$ cat config.mk
export PLATFORM = asap7
export DESIGN_NAME = rf_wb_arb
export DESIGN_NICKNAME = d
export VERILOG_FILES = /design/src/rtl/rf_wb_arb.sv
export SDC_FILE = /design/constraint.sdc
export NUM_CORES = 1
export LEC_CHECK = 0
export ABC_AREA = 1
export BUFFER_PORTS_ARGS = -buffer_cell BUFx4_ASAP7_75t_R
export CORE_AREA = 1.5 1.5 13.6 13.8
export CORNER = TC
export CTS_BUF_LIST = BUFx4_ASAP7_75t_R
export CTS_CLUSTER_SIZE = 30
export DETAILED_ROUTE_END_ITERATION = 8
export DIE_AREA = 0 0 15.1 15.3
export PLACE_DENSITY = 0.95
export SYNTH_ARGS = -nofsm -noshare
export SYNTH_HDL_FRONTEND = slang
export SYNTH_SLANG_ARGS = --single-unit
export TNS_END_PERCENT = 50
$ cat constraint.sdc
# times in ps, capacitances in fF
create_clock -name clk -period 760 [get_ports clk]
set_input_delay 76 -clock clk [delete_from_list [all_inputs] [get_ports clk]]
set_output_delay 76 -clock clk [all_outputs]
set_load 1 [all_outputs]
$ cat src/rtl/rf_wb_arb.sv
// rf_wb_arb: write-back arbiter and register scoreboard for the single
// register-file write port. Grants one requester per cycle (round-robin by
// default), registers the write, and tracks in-flight destination registers.
// Optional build macro: RF_WB_ARB_FIXED_PRIO_EN selects fixed priority
// (lowest index wins) instead of round-robin.
module rf_wb_arb #(
    parameter int unsigned NREQ = 3,
    parameter int unsigned RFW  = 5,
    parameter int unsigned DW   = 32
) (
    input  logic                    clk,
    input  logic                    rst_n,
    input  logic [NREQ-1:0]         req_valid,
    output logic [NREQ-1:0]         req_ready,
    input  logic [NREQ*RFW-1:0]     req_reg,
    input  logic [NREQ*DW-1:0]      req_data,
    output logic                    rf_we,
    output logic [RFW-1:0]          rf_wreg,
    output logic [DW-1:0]           rf_wdata,
    input  logic                    mark_valid,
    input  logic [RFW-1:0]          mark_reg,
    input  logic [RFW-1:0]          q1_reg,
    input  logic [RFW-1:0]          q2_reg,
    output logic                    q1_busy,
    output logic                    q2_busy,
    output logic [(1<<RFW)-1:0]     pending
);

    localparam int unsigned PW    = (NREQ > 1) ? $clog2(NREQ) : 1;
    localparam int unsigned NPEND = 1 << RFW;

    logic [PW-1:0]    w_ptr;
    logic [PW-1:0]    w_cand;
    logic [PW-1:0]    w_win;
    logic             w_found;
    logic [RFW-1:0]   w_xreg;
    logic [DW-1:0]    w_xdata;
    logic [NPEND-1:0] w_pend_nxt;

    logic             r_we;
    logic [RFW-1:0]   r_wreg;
    logic [DW-1:0]    r_wdata;
    logic [NPEND-1:0] r_pend;

`ifdef RF_WB_ARB_FIXED_PRIO_EN
    // Fixed priority: the search always starts at requester 0.
    assign w_ptr = '0;
`else
    logic [PW-1:0] r_ptr;

    // Round-robin pointer moves just past the requester that transferred.
    always_ff @(posedge clk or negedge rst_n) begin
        if (!rst_n) begin
            r_ptr <= '0;
        end else if (w_found) begin
            r_ptr <= PW'((32'(w_win) + 32'd1) % NREQ);
        end
    end

    assign w_ptr = r_ptr;
`endif

    // Winner is the first valid requester searching from the pointer, wrapping.
    always_comb begin
        w_found = 1'b0;
        w_win   = '0;
        w_cand  = '0;
        for (int unsigned k = 0; k < NREQ; k++) begin
            w_cand = PW'((32'(w_ptr) + k) % NREQ);
            if (!w_found && req_valid[w_cand]) begin
                w_found = 1'b1;
                w_win   = w_cand;
            end
        end
    end

    assign req_ready = w_found ? (NREQ'(1) << w_win) : '0;
    assign w_xreg    = req_reg[32'(w_win)*RFW +: RFW];
    assign w_xdata   = req_data[32'(w_win)*DW +: DW];

    // Scoreboard next state: transfer clears, a new mark sets (and wins ties).
    always_comb begin
        w_pend_nxt = r_pend;
        if (w_found) begin
            w_pend_nxt[w_xreg] = 1'b0;
        end
        if (mark_valid && (mark_reg != '0)) begin
            w_pend_nxt[mark_reg] = 1'b1;
        end
        w_pend_nxt[0] = 1'b0;
    end

    // Registered write port and scoreboard bitmap.
    always_ff @(posedge clk or negedge rst_n) begin
        if (!rst_n) begin
            r_we    <= 1'b0;
            r_wreg  <= '0;
            r_wdata <= '0;
            r_pend  <= '0;
        end else begin
            r_we <= w_found && (w_xreg != '0);
            if (w_found) begin
                r_wreg  <= w_xreg;
                r_wdata <= w_xdata;
            end
            r_pend <= w_pend_nxt;
        end
    end

    assign rf_we    = r_we;
    assign rf_wreg  = r_wreg;
    assign rf_wdata = r_wdata;
    assign pending  = r_pend;

    // A registered write that the register file has not yet committed still counts as busy.
    assign q1_busy = r_pend[q1_reg] | (r_we && (r_wreg == q1_reg) && (q1_reg != '0));
    assign q2_busy = r_pend[q2_reg] | (r_we && (r_wreg == q2_reg) && (q2_reg != '0));

endmodule

* After elaboration in Yosys (flattened, before gate mapping) *
Index checks and enable logic that the tools add are counted.

word-level totals
  memory bits (read-only) = 0
  memories kept = 0
  memory bits (writable) = 0
  output and inout port bits = 75
  register bits after elaboration = 71
  latch bits = 0
  word-level logic and storage cells = 71
  bits of input ports = 132

cells by class
  reduce and logical (&&, ||, !) cells = 16
  div/mod/pow operators = 4
  order comparisons = 9
  multiply operators = 1
  shift operators = 3
  equality and inequality tests = 2
  bitwise operators = 5
  add/sub/neg operators = 3
  mux-type cells = 23

operator list
  cell                     number
  $mod A32 B2 Y32 const B  3
  $shiftx A96 B8 Y32       1
  $mux W32                 2
  $and A32 B32 Y32         1
  $mod A2 B2 Y32 const B   1
  $not A32 Y32             1
  $or A32 B32 Y32          1
  $lt A5 B6 Y1 const B     4
  $reduce_bool A5 Y1       4
  $shiftx A15 B6 Y5        1
  $bmux W1 S5              2
  $demux W1 S5             2
  $eq A5 B5 Y1             2
  $ge A5 B1 Y1 const B     2
  $logic_and A1 B1 Y1      10
  $mux W1                  10
  $lt A2 B3 Y1 const B     3
  $add A2 B1 Y3 const B    2
  $bmux W1 S2              3
  $mux W2                  3
  $mul A2 B3 Y5 const B    1
  $add A2 B2 Y3 const B    1
  $mux W3                  1
  $shl A1 B2 Y3 const A    1
  other kinds (2)          4

* Longest topological paths before layout *
Gate-level depths: netlist of the first run.

  depth after elaboration = 21
  gate-level depth with buffers = 15
  mapped depth without buffers = 14

* Worst setup path after synthesis of the first run *
No wires, ideal clock.

  kind = register to register
  start point = register r_ptr[1]
  end point = register r_pend[20], in the netlist pending[20]
  setup slack = 374.8 ps
  stages on the path, launching flop included = 16
  library setup time = 28.5 ps
  data required time = 731.5 ps
  arrival time = 356.6 ps
  cells stage by stage = DFFASRHQNx1 BUFx12f INVx8 NAND2x2 NOR2x2 NOR2x2 NAND2x2 NAND2x1 OAI21x1 NOR2x2 BUFx12f NAND2x2 AOI21x1 NAND3x1 NOR2x1 OAI21x1

between the ends
  longest elaborated chain between the ends = 21
  elaborated cells between the ends (all ways) = 33

ends and longest elaborated chain
  item                                                                      line  RTL
  start: declaration                                                        49    logic [PW-1:0] r_ptr;
  start signal: assignment                                                  56    r_ptr <= PW'((32'(w_win) + 32'd1) % NREQ);
  parallel branches: the longest is 18 deep, another holds $mod A32 B2 Y32  -
  $mux W32 (*)                                                              84    if (w_found) begin
  $or A32 B32 Y32 (no source line)                                          -
  $mux W32 (*)                                                              87    if (mark_valid && (mark_reg != '0)) begin
  net w_pend_nxt[20]                                                        38    logic [NPEND-1:0] w_pend_nxt;
  end signal: assignment                                                    106   r_pend <= w_pend_nxt;
  end: declaration                                                          43    logic [NPEND-1:0] r_pend;

Mark *: on every way through the listed nets, which the timed path passes. The select of a mux whose other input is x is not followed.
A chain may end at the register's enable or synchronous reset.

* Final worst setup path of the first run *
  start point = register r_ptr[1]
  end point = output port req_ready[0]

between the ends
  longest elaborated chain between the ends = 12
  elaborated cells between the ends (all ways) = 23

ends and longest elaborated chain
  item                                                                      line  RTL
  parallel branches: the longest is 11 deep, another holds $mod A32 B2 Y32  -
  $mux W3 (*)                                                               77    assign req_ready = w_found ? (NREQ'(1) << w_win) : '0;
  end: declaration                                                          14    output logic [NREQ-1:0] req_ready,

Every way passes the cells marked *. The select of a mux whose other input is x is not followed.

==> results of run 1 <==
critical path: cells and delay by family, from the launching register on:
| kind | cells | cell delay [ps] |
|---|---|---|
| DFF | 1 | 108 |
| AOI/OAI and AO/OA | 1 | 34 |
| buffers and inverters | 2 | 60 |
| and+or+nand+nor | 8 | 227 |
final cells by class:
type | instances | area (um^2) | share of cell area
inverters | 109 | 4.94 | 0.0459
repair buffers | 210 | 21.4 | 0.198
multi-input cells | 446 | 47.2 | 0.438
well taps | 90 | 2.62 | 0.0244
clock inverters | 6 | 0.452 | 0.00420
clock buffers | 10 | 1.02 | 0.00948
flip-flops and latches | 71 | 26.9 | 0.250
tie cells | 72 | 3.15 | 0.0293
kinds of logic (layout without fill, tap and decap cells):
group	count (synthesis)	in the layout
other	2	72
DFF	71	71
AOI/OAI and AO/OA	255	255
xor gates and xnor gates	2	2
buffers and inverters	148	335
and+or+nand+nor	189	189
metal layers:
layer / global-route usage / up-vias / wire [um]
M2: 0.256 / 3832 / 700
M7: 0 / - / 0
M4: 0.0397 / 176 / 335
M5: 0.0623 / 2 / 236
M6: 0 / 0 / 0
M3: 0.233 / 746 / 1070
M1: - / 2666 / -
power groups by stage:
stage                     combinational (mW)  sequential [mW]  clock [mW]
after global placement                 0.585            0.241           0
final                                  0.595            0.241      0.0686
after global routing                   0.620            0.243      0.0718
after detailed placement               0.592            0.243           0
after CTS                              0.593            0.239      0.0681
after floorplan                        0.444            0.229           0
final timing paths:
kind,startpoint,to,slack (ps)
setup / recovery,r_ptr[1],req_ready[0],186
hold / removal,rst_n,rf_wdata[12],32
setup reg to reg,r_ptr[1],pending[9],192
hold reg to reg,pending[8],pending[8],56
max in group asynchronous,rst_n,pending[27],668
min in group clk,mark_reg[0],pending[30],41
registers in the layout (all words and copies together) (netlist names):
| register | count |
|---|---|
| rf_wreg | 5 |
| pending | 31 |
| rf_we | 1 |
| rf_wdata | 32 |
| r_ptr | 2 |
cells in the final DEF (no fill, tap or decap), types with 5 or more instances in the layout:
cell type / instances
AND3x1: 14
OAI21x1: 34
AOI21x1: 22
TIEHIx1: 71
AO22x1: 5
AO21x1: 50
OA21x2: 96
NAND3x1: 12
AO32x1: 14
NOR2x1: 20
NAND2x2: 9
DFFASRHQNx1: 71
INVx1: 106
BUFx4: 215
OR3x1: 10
OA22x2: 32
NAND2x1: 101
AND2x2: 8
BUFx3: 5
stage by stage:
step | setup slack [ps] | instances | util | power (mW) | area [um^2]
global route | 162 | 1014 | 0.736 | 0.935 | 108
detailed placement | 210 | 998 | 0.725 | 0.835 | 106
CTS | 187 | 1014 | 0.736 | 0.901 | 108
floorplan | 375 | 737 | - | 0.674 | 85.5
global placement | 221 | 998 | 0.725 | 0.826 | 106
finish | 186 | 1014 | 0.736 | 0.904 | 108
==> results.py, run 1 <==
metrics = {
    "routing": {
        "post_drt_wl_per_cell_um": 2.31,
        "antenna_left": 0,
        "num_vias": 7422,
        "drc": 0,
        "drtIter0Drc": 156,
        "vias_per_cell": 7.32,
        "wirelength_mm": 2.34,
        "dr.pass1.iters": 4,
    },
    "sta": {
        "worst_clock_skew_ps": 4.50,
        "fin_crit_sh": 0.755,
        "setup_violations": 0,
        "maxSlewHeadroom": 0.379,
        "rsz0062_at_grt": "false",
        "hold_ws_ps": 32.0,
        "timing.fmax_mhz": 1740,
        "final_max_slew_viol_count": 0,
        "tns_ps": 0,
        "worst_pin_slew_ps": 199,
        "finalCriticalPeriod_ps": 574,
        "hold_violations": 0,
    },
    "critical_path": {
        "path_max_fanout": 39,
        "cp-end-kind": "primary output",
        "slowest_stage": "DFFASRHQNx1",
        "cpMostUsedCell": "NOR2x2",
        "cp.required_ps": 684,
        "arrival_ps": 498,
        "rr_worst_depth": 12,
        "max_stage_delay_ps": 108,
        "critical_path_class": "flip-flop to primary output",
        "worstSetupStartpointType": "flip-flop",
        "path_cells": "INVx8 -> NAND2x2 -> NOR2x2 -> NOR2x2 -> NAND2x2 -> NAND2x1 -> OAI21x1 -> NOR2x2 -> NAND2x1 -> NOR2x1 -> BUFx4",
    },
    "global_route": {
        "grt_overflow": 0,
        "grt_start_max_net_pins": 72,
        "grt_pass1_vias": 6790,
        "grt_first_pass_wirelength_mm": 3.52,
        "track_usage": 0.121,
    },
    "finish": {
        "drive_gt1_frac": 0.412,
        "nFillCells": 727,
        "n_antenna_cell": 0,
        "final_nets": 1051,
        "syn_to_final_growth_pct": 30.6,
    },
    "worst_hold_path": {
        "min_path_type": "input pin to asynchronous set/reset pin",
    },
    "clocking": {
        "cts_setup_buffers": 0,
        "cts_tree": "done",
        "ctsLongestPathBuffers": 2,
        "clkTransAtPathRegs_ps": 25,
        "cts_resized": 0,
        "root_buffer": "BUFx4",
        "clock-sinks": 71,
        "clock_latency_ps": 64,
        "cts_made_buffers": 9,
        "cts-htree-levels": 3,
        "ctsHoldBuffers": 0,
    },
    "flow_run": {
        "drv_cap": 0,
    },
    "pwr": {
        "swShare": 0.432,
        "ir_worst_vdd_mv": 3.09,
        "combPwrFrac": 0.658,
        "clockPowerShare": 0.076,
        "switchingPower_uw": 391,
        "power.density_mw_per_mm2": 8400,
        "power_leakage_nw": 78.3,
        "seqPwrFrac": 0.266,
        "p_int_uw": 513,
    },
    "placed_design": {
        "gp_congestion": 0.591,
        "portBuffers": 205,
        "hpwlAfterDp_mm": 1.88,
    },
    "synth": {
        "synth_compound_area_frac": 0.339,
        "synth-seq-cells": 71,
        "post-synth-top-count-cell": "INVx1",
        "yosysSeqAreaShare": 0.327,
        "synth_area_leaders": "DFFASRHQNx1 (33%), OA21x2 (12%), NAND2x1 (11%), OA22x2 (5.7%), INVx1 (5.6%)",
        "synth-simple-area-share": 0.229,
        "synth_commonest_cells": "INVx1 (106), NAND2x1 (101), OA21x2 (96), DFFASRHQNx1 (71), AO21x1 (50)",
        "syn-instance-count": 667,
        "netlist_area_um2": 82.4,
        "synth_fa_ha_area_frac": 0,
        "synth_area_leader_cell": "DFFASRHQNx1",
        "synthArstFlopShare": 1.00,
        "synth_comb_area_leader": "compound AO/OA/AOI/OAI gates",
        "synth.distinct_cells": 34,
        "ys_warn_count": 1,
        "synth_xor_area_frac": 0.00389,
        "yosysTopAreaCellShare": 0.327,
        "avgSynthCellArea_um2": 0.124,
        "synth_flop_cell": "DFFASRHQNx1",
    },
    "die": {
        "die_x_um": 15.1,
        "coreArea_um2": 146,
        "dieArea_um2": 231,
        "std_cell_rows": 45,
        "die_y_um": 15.3,
        "io_pins": 207,
        "initial_utilization": 0.563,
    },
    "outcome": {
        "outcome": "finished clean",
    },
}
Note: power is estimated with default switching activity, not from simulation.
==> run 2, diff against run 1 <==
==> config.mk (replaced) <==
export PLATFORM = asap7
export DESIGN_NAME = rf_wb_arb
export DESIGN_NICKNAME = d
export VERILOG_FILES = /design/src/rtl/rf_wb_arb.sv
export SDC_FILE = /design/constraint.sdc
export NUM_CORES = 1
export LEC_CHECK = 0
export ABC_AREA = 0
export BUFFER_PORTS_ARGS = -buffer_cell BUFx4_ASAP7_75t_R
export CORE_AREA = 1.5 1.5 14.7 14.9
export CORNER = TC
export CTS_BUF_LIST = BUFx4_ASAP7_75t_R
export CTS_CLUSTER_SIZE = 30
export DETAILED_ROUTE_END_ITERATION = 8
export DIE_AREA = 0 0 16.2 16.4
export PLACE_DENSITY = 0.86
export SYNTH_ARGS = -nofsm -noshare
export SYNTH_HDL_FRONTEND = slang
export SYNTH_SLANG_ARGS = --single-unit
export TNS_END_PERCENT = 50
==> constraint.sdc (replaced) <==
# times in ps, capacitances in fF
create_clock -name clk -period 477 [get_ports clk]
set_input_delay 47.7 -clock clk [delete_from_list [all_inputs] [get_ports clk]]
set_output_delay 47.7 -clock clk [all_outputs]
set_load 1 [all_outputs]
==> results.py, run 2 <==
metrics = {
    "critical_path": {
        "rr_worst_depth": 7,
        "critical_path_class": "flip-flop to primary output",
        "reg2reg_slack_ps": 93,
        "worstSetupStartpointType": "flip-flop",
        "cpMostUsedCell": "INVx3",
        "cp-end-kind": "primary output",
        "path_cells": "INVx3 -> AND3x2 -> OAI21x1 -> INVx3 -> BUFx6f -> BUFx4",
        "slowest_stage": "DFFASRHQNx1",
        "arrival_ps": 404,
        "path_max_fanout": 48,
        "max_stage_delay_ps": 89,
        "startpoint": "r_ptr[0]",
        "r2r_start": "r_ptr[0]",
        "rr_endpoint": "pending[29]",
        "cp.required_ps": 429,
    },
    "synth": {
        "synth_area_leader_cell": "DFFASRHQNx1",
        "yosysTopAreaCellShare": 0.322,
        "yosysSeqAreaShare": 0.322,
        "syn-instance-count": 674,
        "synth_fa_ha_area_frac": 0,
        "netlist_area_um2": 83.5,
        "ys_warn_count": 1,
        "post-synth-top-count-cell": "INVx1",
        "synth_flop_cell": "DFFASRHQNx1",
        "synth-seq-cells": 71,
        "synth_comb_area_leader": "compound AO/OA/AOI/OAI gates",
        "synth-simple-area-share": 0.213,
        "synth_xor_area_frac": 0.0154,
        "synth_commonest_cells": "INVx1 (89), DFFASRHQNx1 (71), NAND2x1 (68), OA211x2 (66)",
        "synthArstFlopShare": 1.00,
        "synth.distinct_cells": 36,
        "synth_area_leaders": "DFFASRHQNx1 (32%), OA211x2 (9.2%), NAND2x1 (7.1%), OAI21x1 (5.6%), AO21x1 (4.9%)",
        "avgSynthCellArea_um2": 0.124,
        "synth_compound_area_frac": 0.348,
    },
    "sta": {
        "worst_pin_slew_ps": 218,
        "hold_ws_ps": 10.6,
        "worst_clock_skew_ps": 4.72,
        "fin_crit_sh": 0.947,
        "rsz0062_at_grt": "false",
        "finalCriticalPeriod_ps": 452,
        "maxSlewHeadroom": 0.320,
        "timing.fmax_mhz": 2210,
        "hold_violations": 0,
        "setup_violations": 0,
        "final_max_slew_viol_count": 0,
        "tns_ps": 0,
    },
    "pwr": {
        "ir_worst_vdd_mv": 2.39,
        "power.density_mw_per_mm2": 7310,
        "power_leakage_nw": 80.0,
        "power.total_uw": 792,
    },
    "outcome": {
        "outcome": "finished clean",
    },
    "finish": {
        "final_cell_mix": "BUFx4 (214), INVx1 (89), DFFASRHQNx1 (71), TIEHIx1 (71), NAND2x1 (68)",
        "largest_register_ffs": 32,
        "n_antenna_cell": 0,
        "drive_gt1_frac": 0.385,
        "final_nets": 1044,
        "final_common_cell": "BUFx4",
        "syn_to_final_growth_pct": 29.8,
    },
    "clocking": {
        "ctsLongestPathBuffers": 2,
        "cts_resized": 0,
        "cts_tree": "done",
        "cts-htree-levels": 3,
        "clkTransAtPathRegs_ps": 26,
        "root_buffer": "BUFx4",
        "clock-sinks": 71,
        "clock_latency_ps": 64,
        "cts_made_buffers": 9,
    },
    "routing": {
        "drc": 0,
        "vias_per_cell": 7.51,
        "post_drt_wl_per_cell_um": 2.29,
        "wirelength_mm": 2.33,
        "drtIter0Drc": 267,
        "num_vias": 7623,
        "antenna_left": 0,
        "dr.pass1.iters": 4,
    },
    "die": {
        "std_cell_rows": 49,
        "initial_utilization": 0.479,
        "dieArea_um2": 266,
        "die_x_um": 16.2,
        "die_y_um": 16.4,
        "coreArea_um2": 174,
        "io_pins": 207,
    },
    "global_route": {
        "grt_first_pass_wirelength_mm": 3.52,
        "grt_overflow": 0,
        "grt_pass1_vias": 6771,
        "grt_start_max_net_pins": 72,
        "track_usage": 0.103,
    },
    "placed_design": {
        "gp_congestion": 0.592,
        "hpwlAfterDp_mm": 1.82,
        "portBuffers": 205,
    },
    "flow_run": {
        "drv_cap": 0,
    },
    "worst_hold_path": {
        "min_path_type": "input pin to asynchronous set/reset pin",
    },
}
## run 2: changes by cell type in the layout (fill, tap and decap cells not counted), sizes merged, moves of 9 or more
cell and delta:
NAND3 -14, AO32 -11, AO22 +20, OA21 -77, NAND2 -42, OR3 +19, OA22 -31, AND3 +9
INV -13, OA211 +66, AOI21 +12, NOR2 +11, OR5 +21
## run 2: worst max-delay path by stage
stage,end,slack [ps],cells past startpoint
2_1_floorplan,pending[11],152,9
3_3_place_gp,pending[29],99,7
3_5_place_dp,pending[31],95,7
4_1_cts,req_ready[2],37,6
5_1_grt,req_ready[2],13,6
6_report,req_ready[2],25,6
## run 2: through the flow
step | instances | cell area [um^2] | worst slack, ps | util
CTS | 1014 | 108 | 36.9 | 0.621
global route | 1015 | 108 | 13.1 | 0.622
finish | 1015 | 108 | 25.4 | 0.622
global placement | 998 | 107 | 99.0 | 0.613
detailed placement | 998 | 107 | 95.1 | 0.613
floorplan | 744 | 86.6 | 152 | -
## run 2: power by group
part	total (mW)	switching (mW)	internal (mW)
clock network	0.111	0.0707	0.0407
logic	0.412	0.194	0.218
registers	0.269	0.0445	0.224
## run 2: layout make-up
cell class / instances / area [um^2]
multi-input cells: 453 / 48.2
repair buffers: 210 / 21.5
flip-flops and latches: 71 / 26.9
clock inverters: 7 / 0.583
fillers: 904 / 65.9
inverters: 95 / 4.27
clock buffers: 9 / 0.919
well taps: 98 / 2.86
tie cells: 72 / 3.15
## run 2: kinds of logic (layout without fill, tap and decap cells)
logic type      after synthesis  after routing
buf+inv                     148            321
other cells                   2             72
simple gates                194            194
flops                        71             71
xor+xnor                      8              8
compound gates              251            251
## run 2: worst max-delay path: cells and delay by family, from the launching register on
kind / cells / cell delay, ps
buffers and inverters: 4 / 169
DFF: 1 / 89
and+or+nand+nor: 1 / 33
AOI/OAI and AO/OA: 1 / 22
## run 2: what timing repair did
action                    CTS  global route
hold buffers                0             1
setup buffers               0             0
hold endpoints to repair    0             1
## run 2: layer usage
metal,wire [um],share of wire,global-route usage
M5,157,0.068,0.0410
M4,391,0.17,0.0568
M3,1050,0.45,0.193
M6,0,0,0
M2,730,0.31,0.218
M7,0,0,0
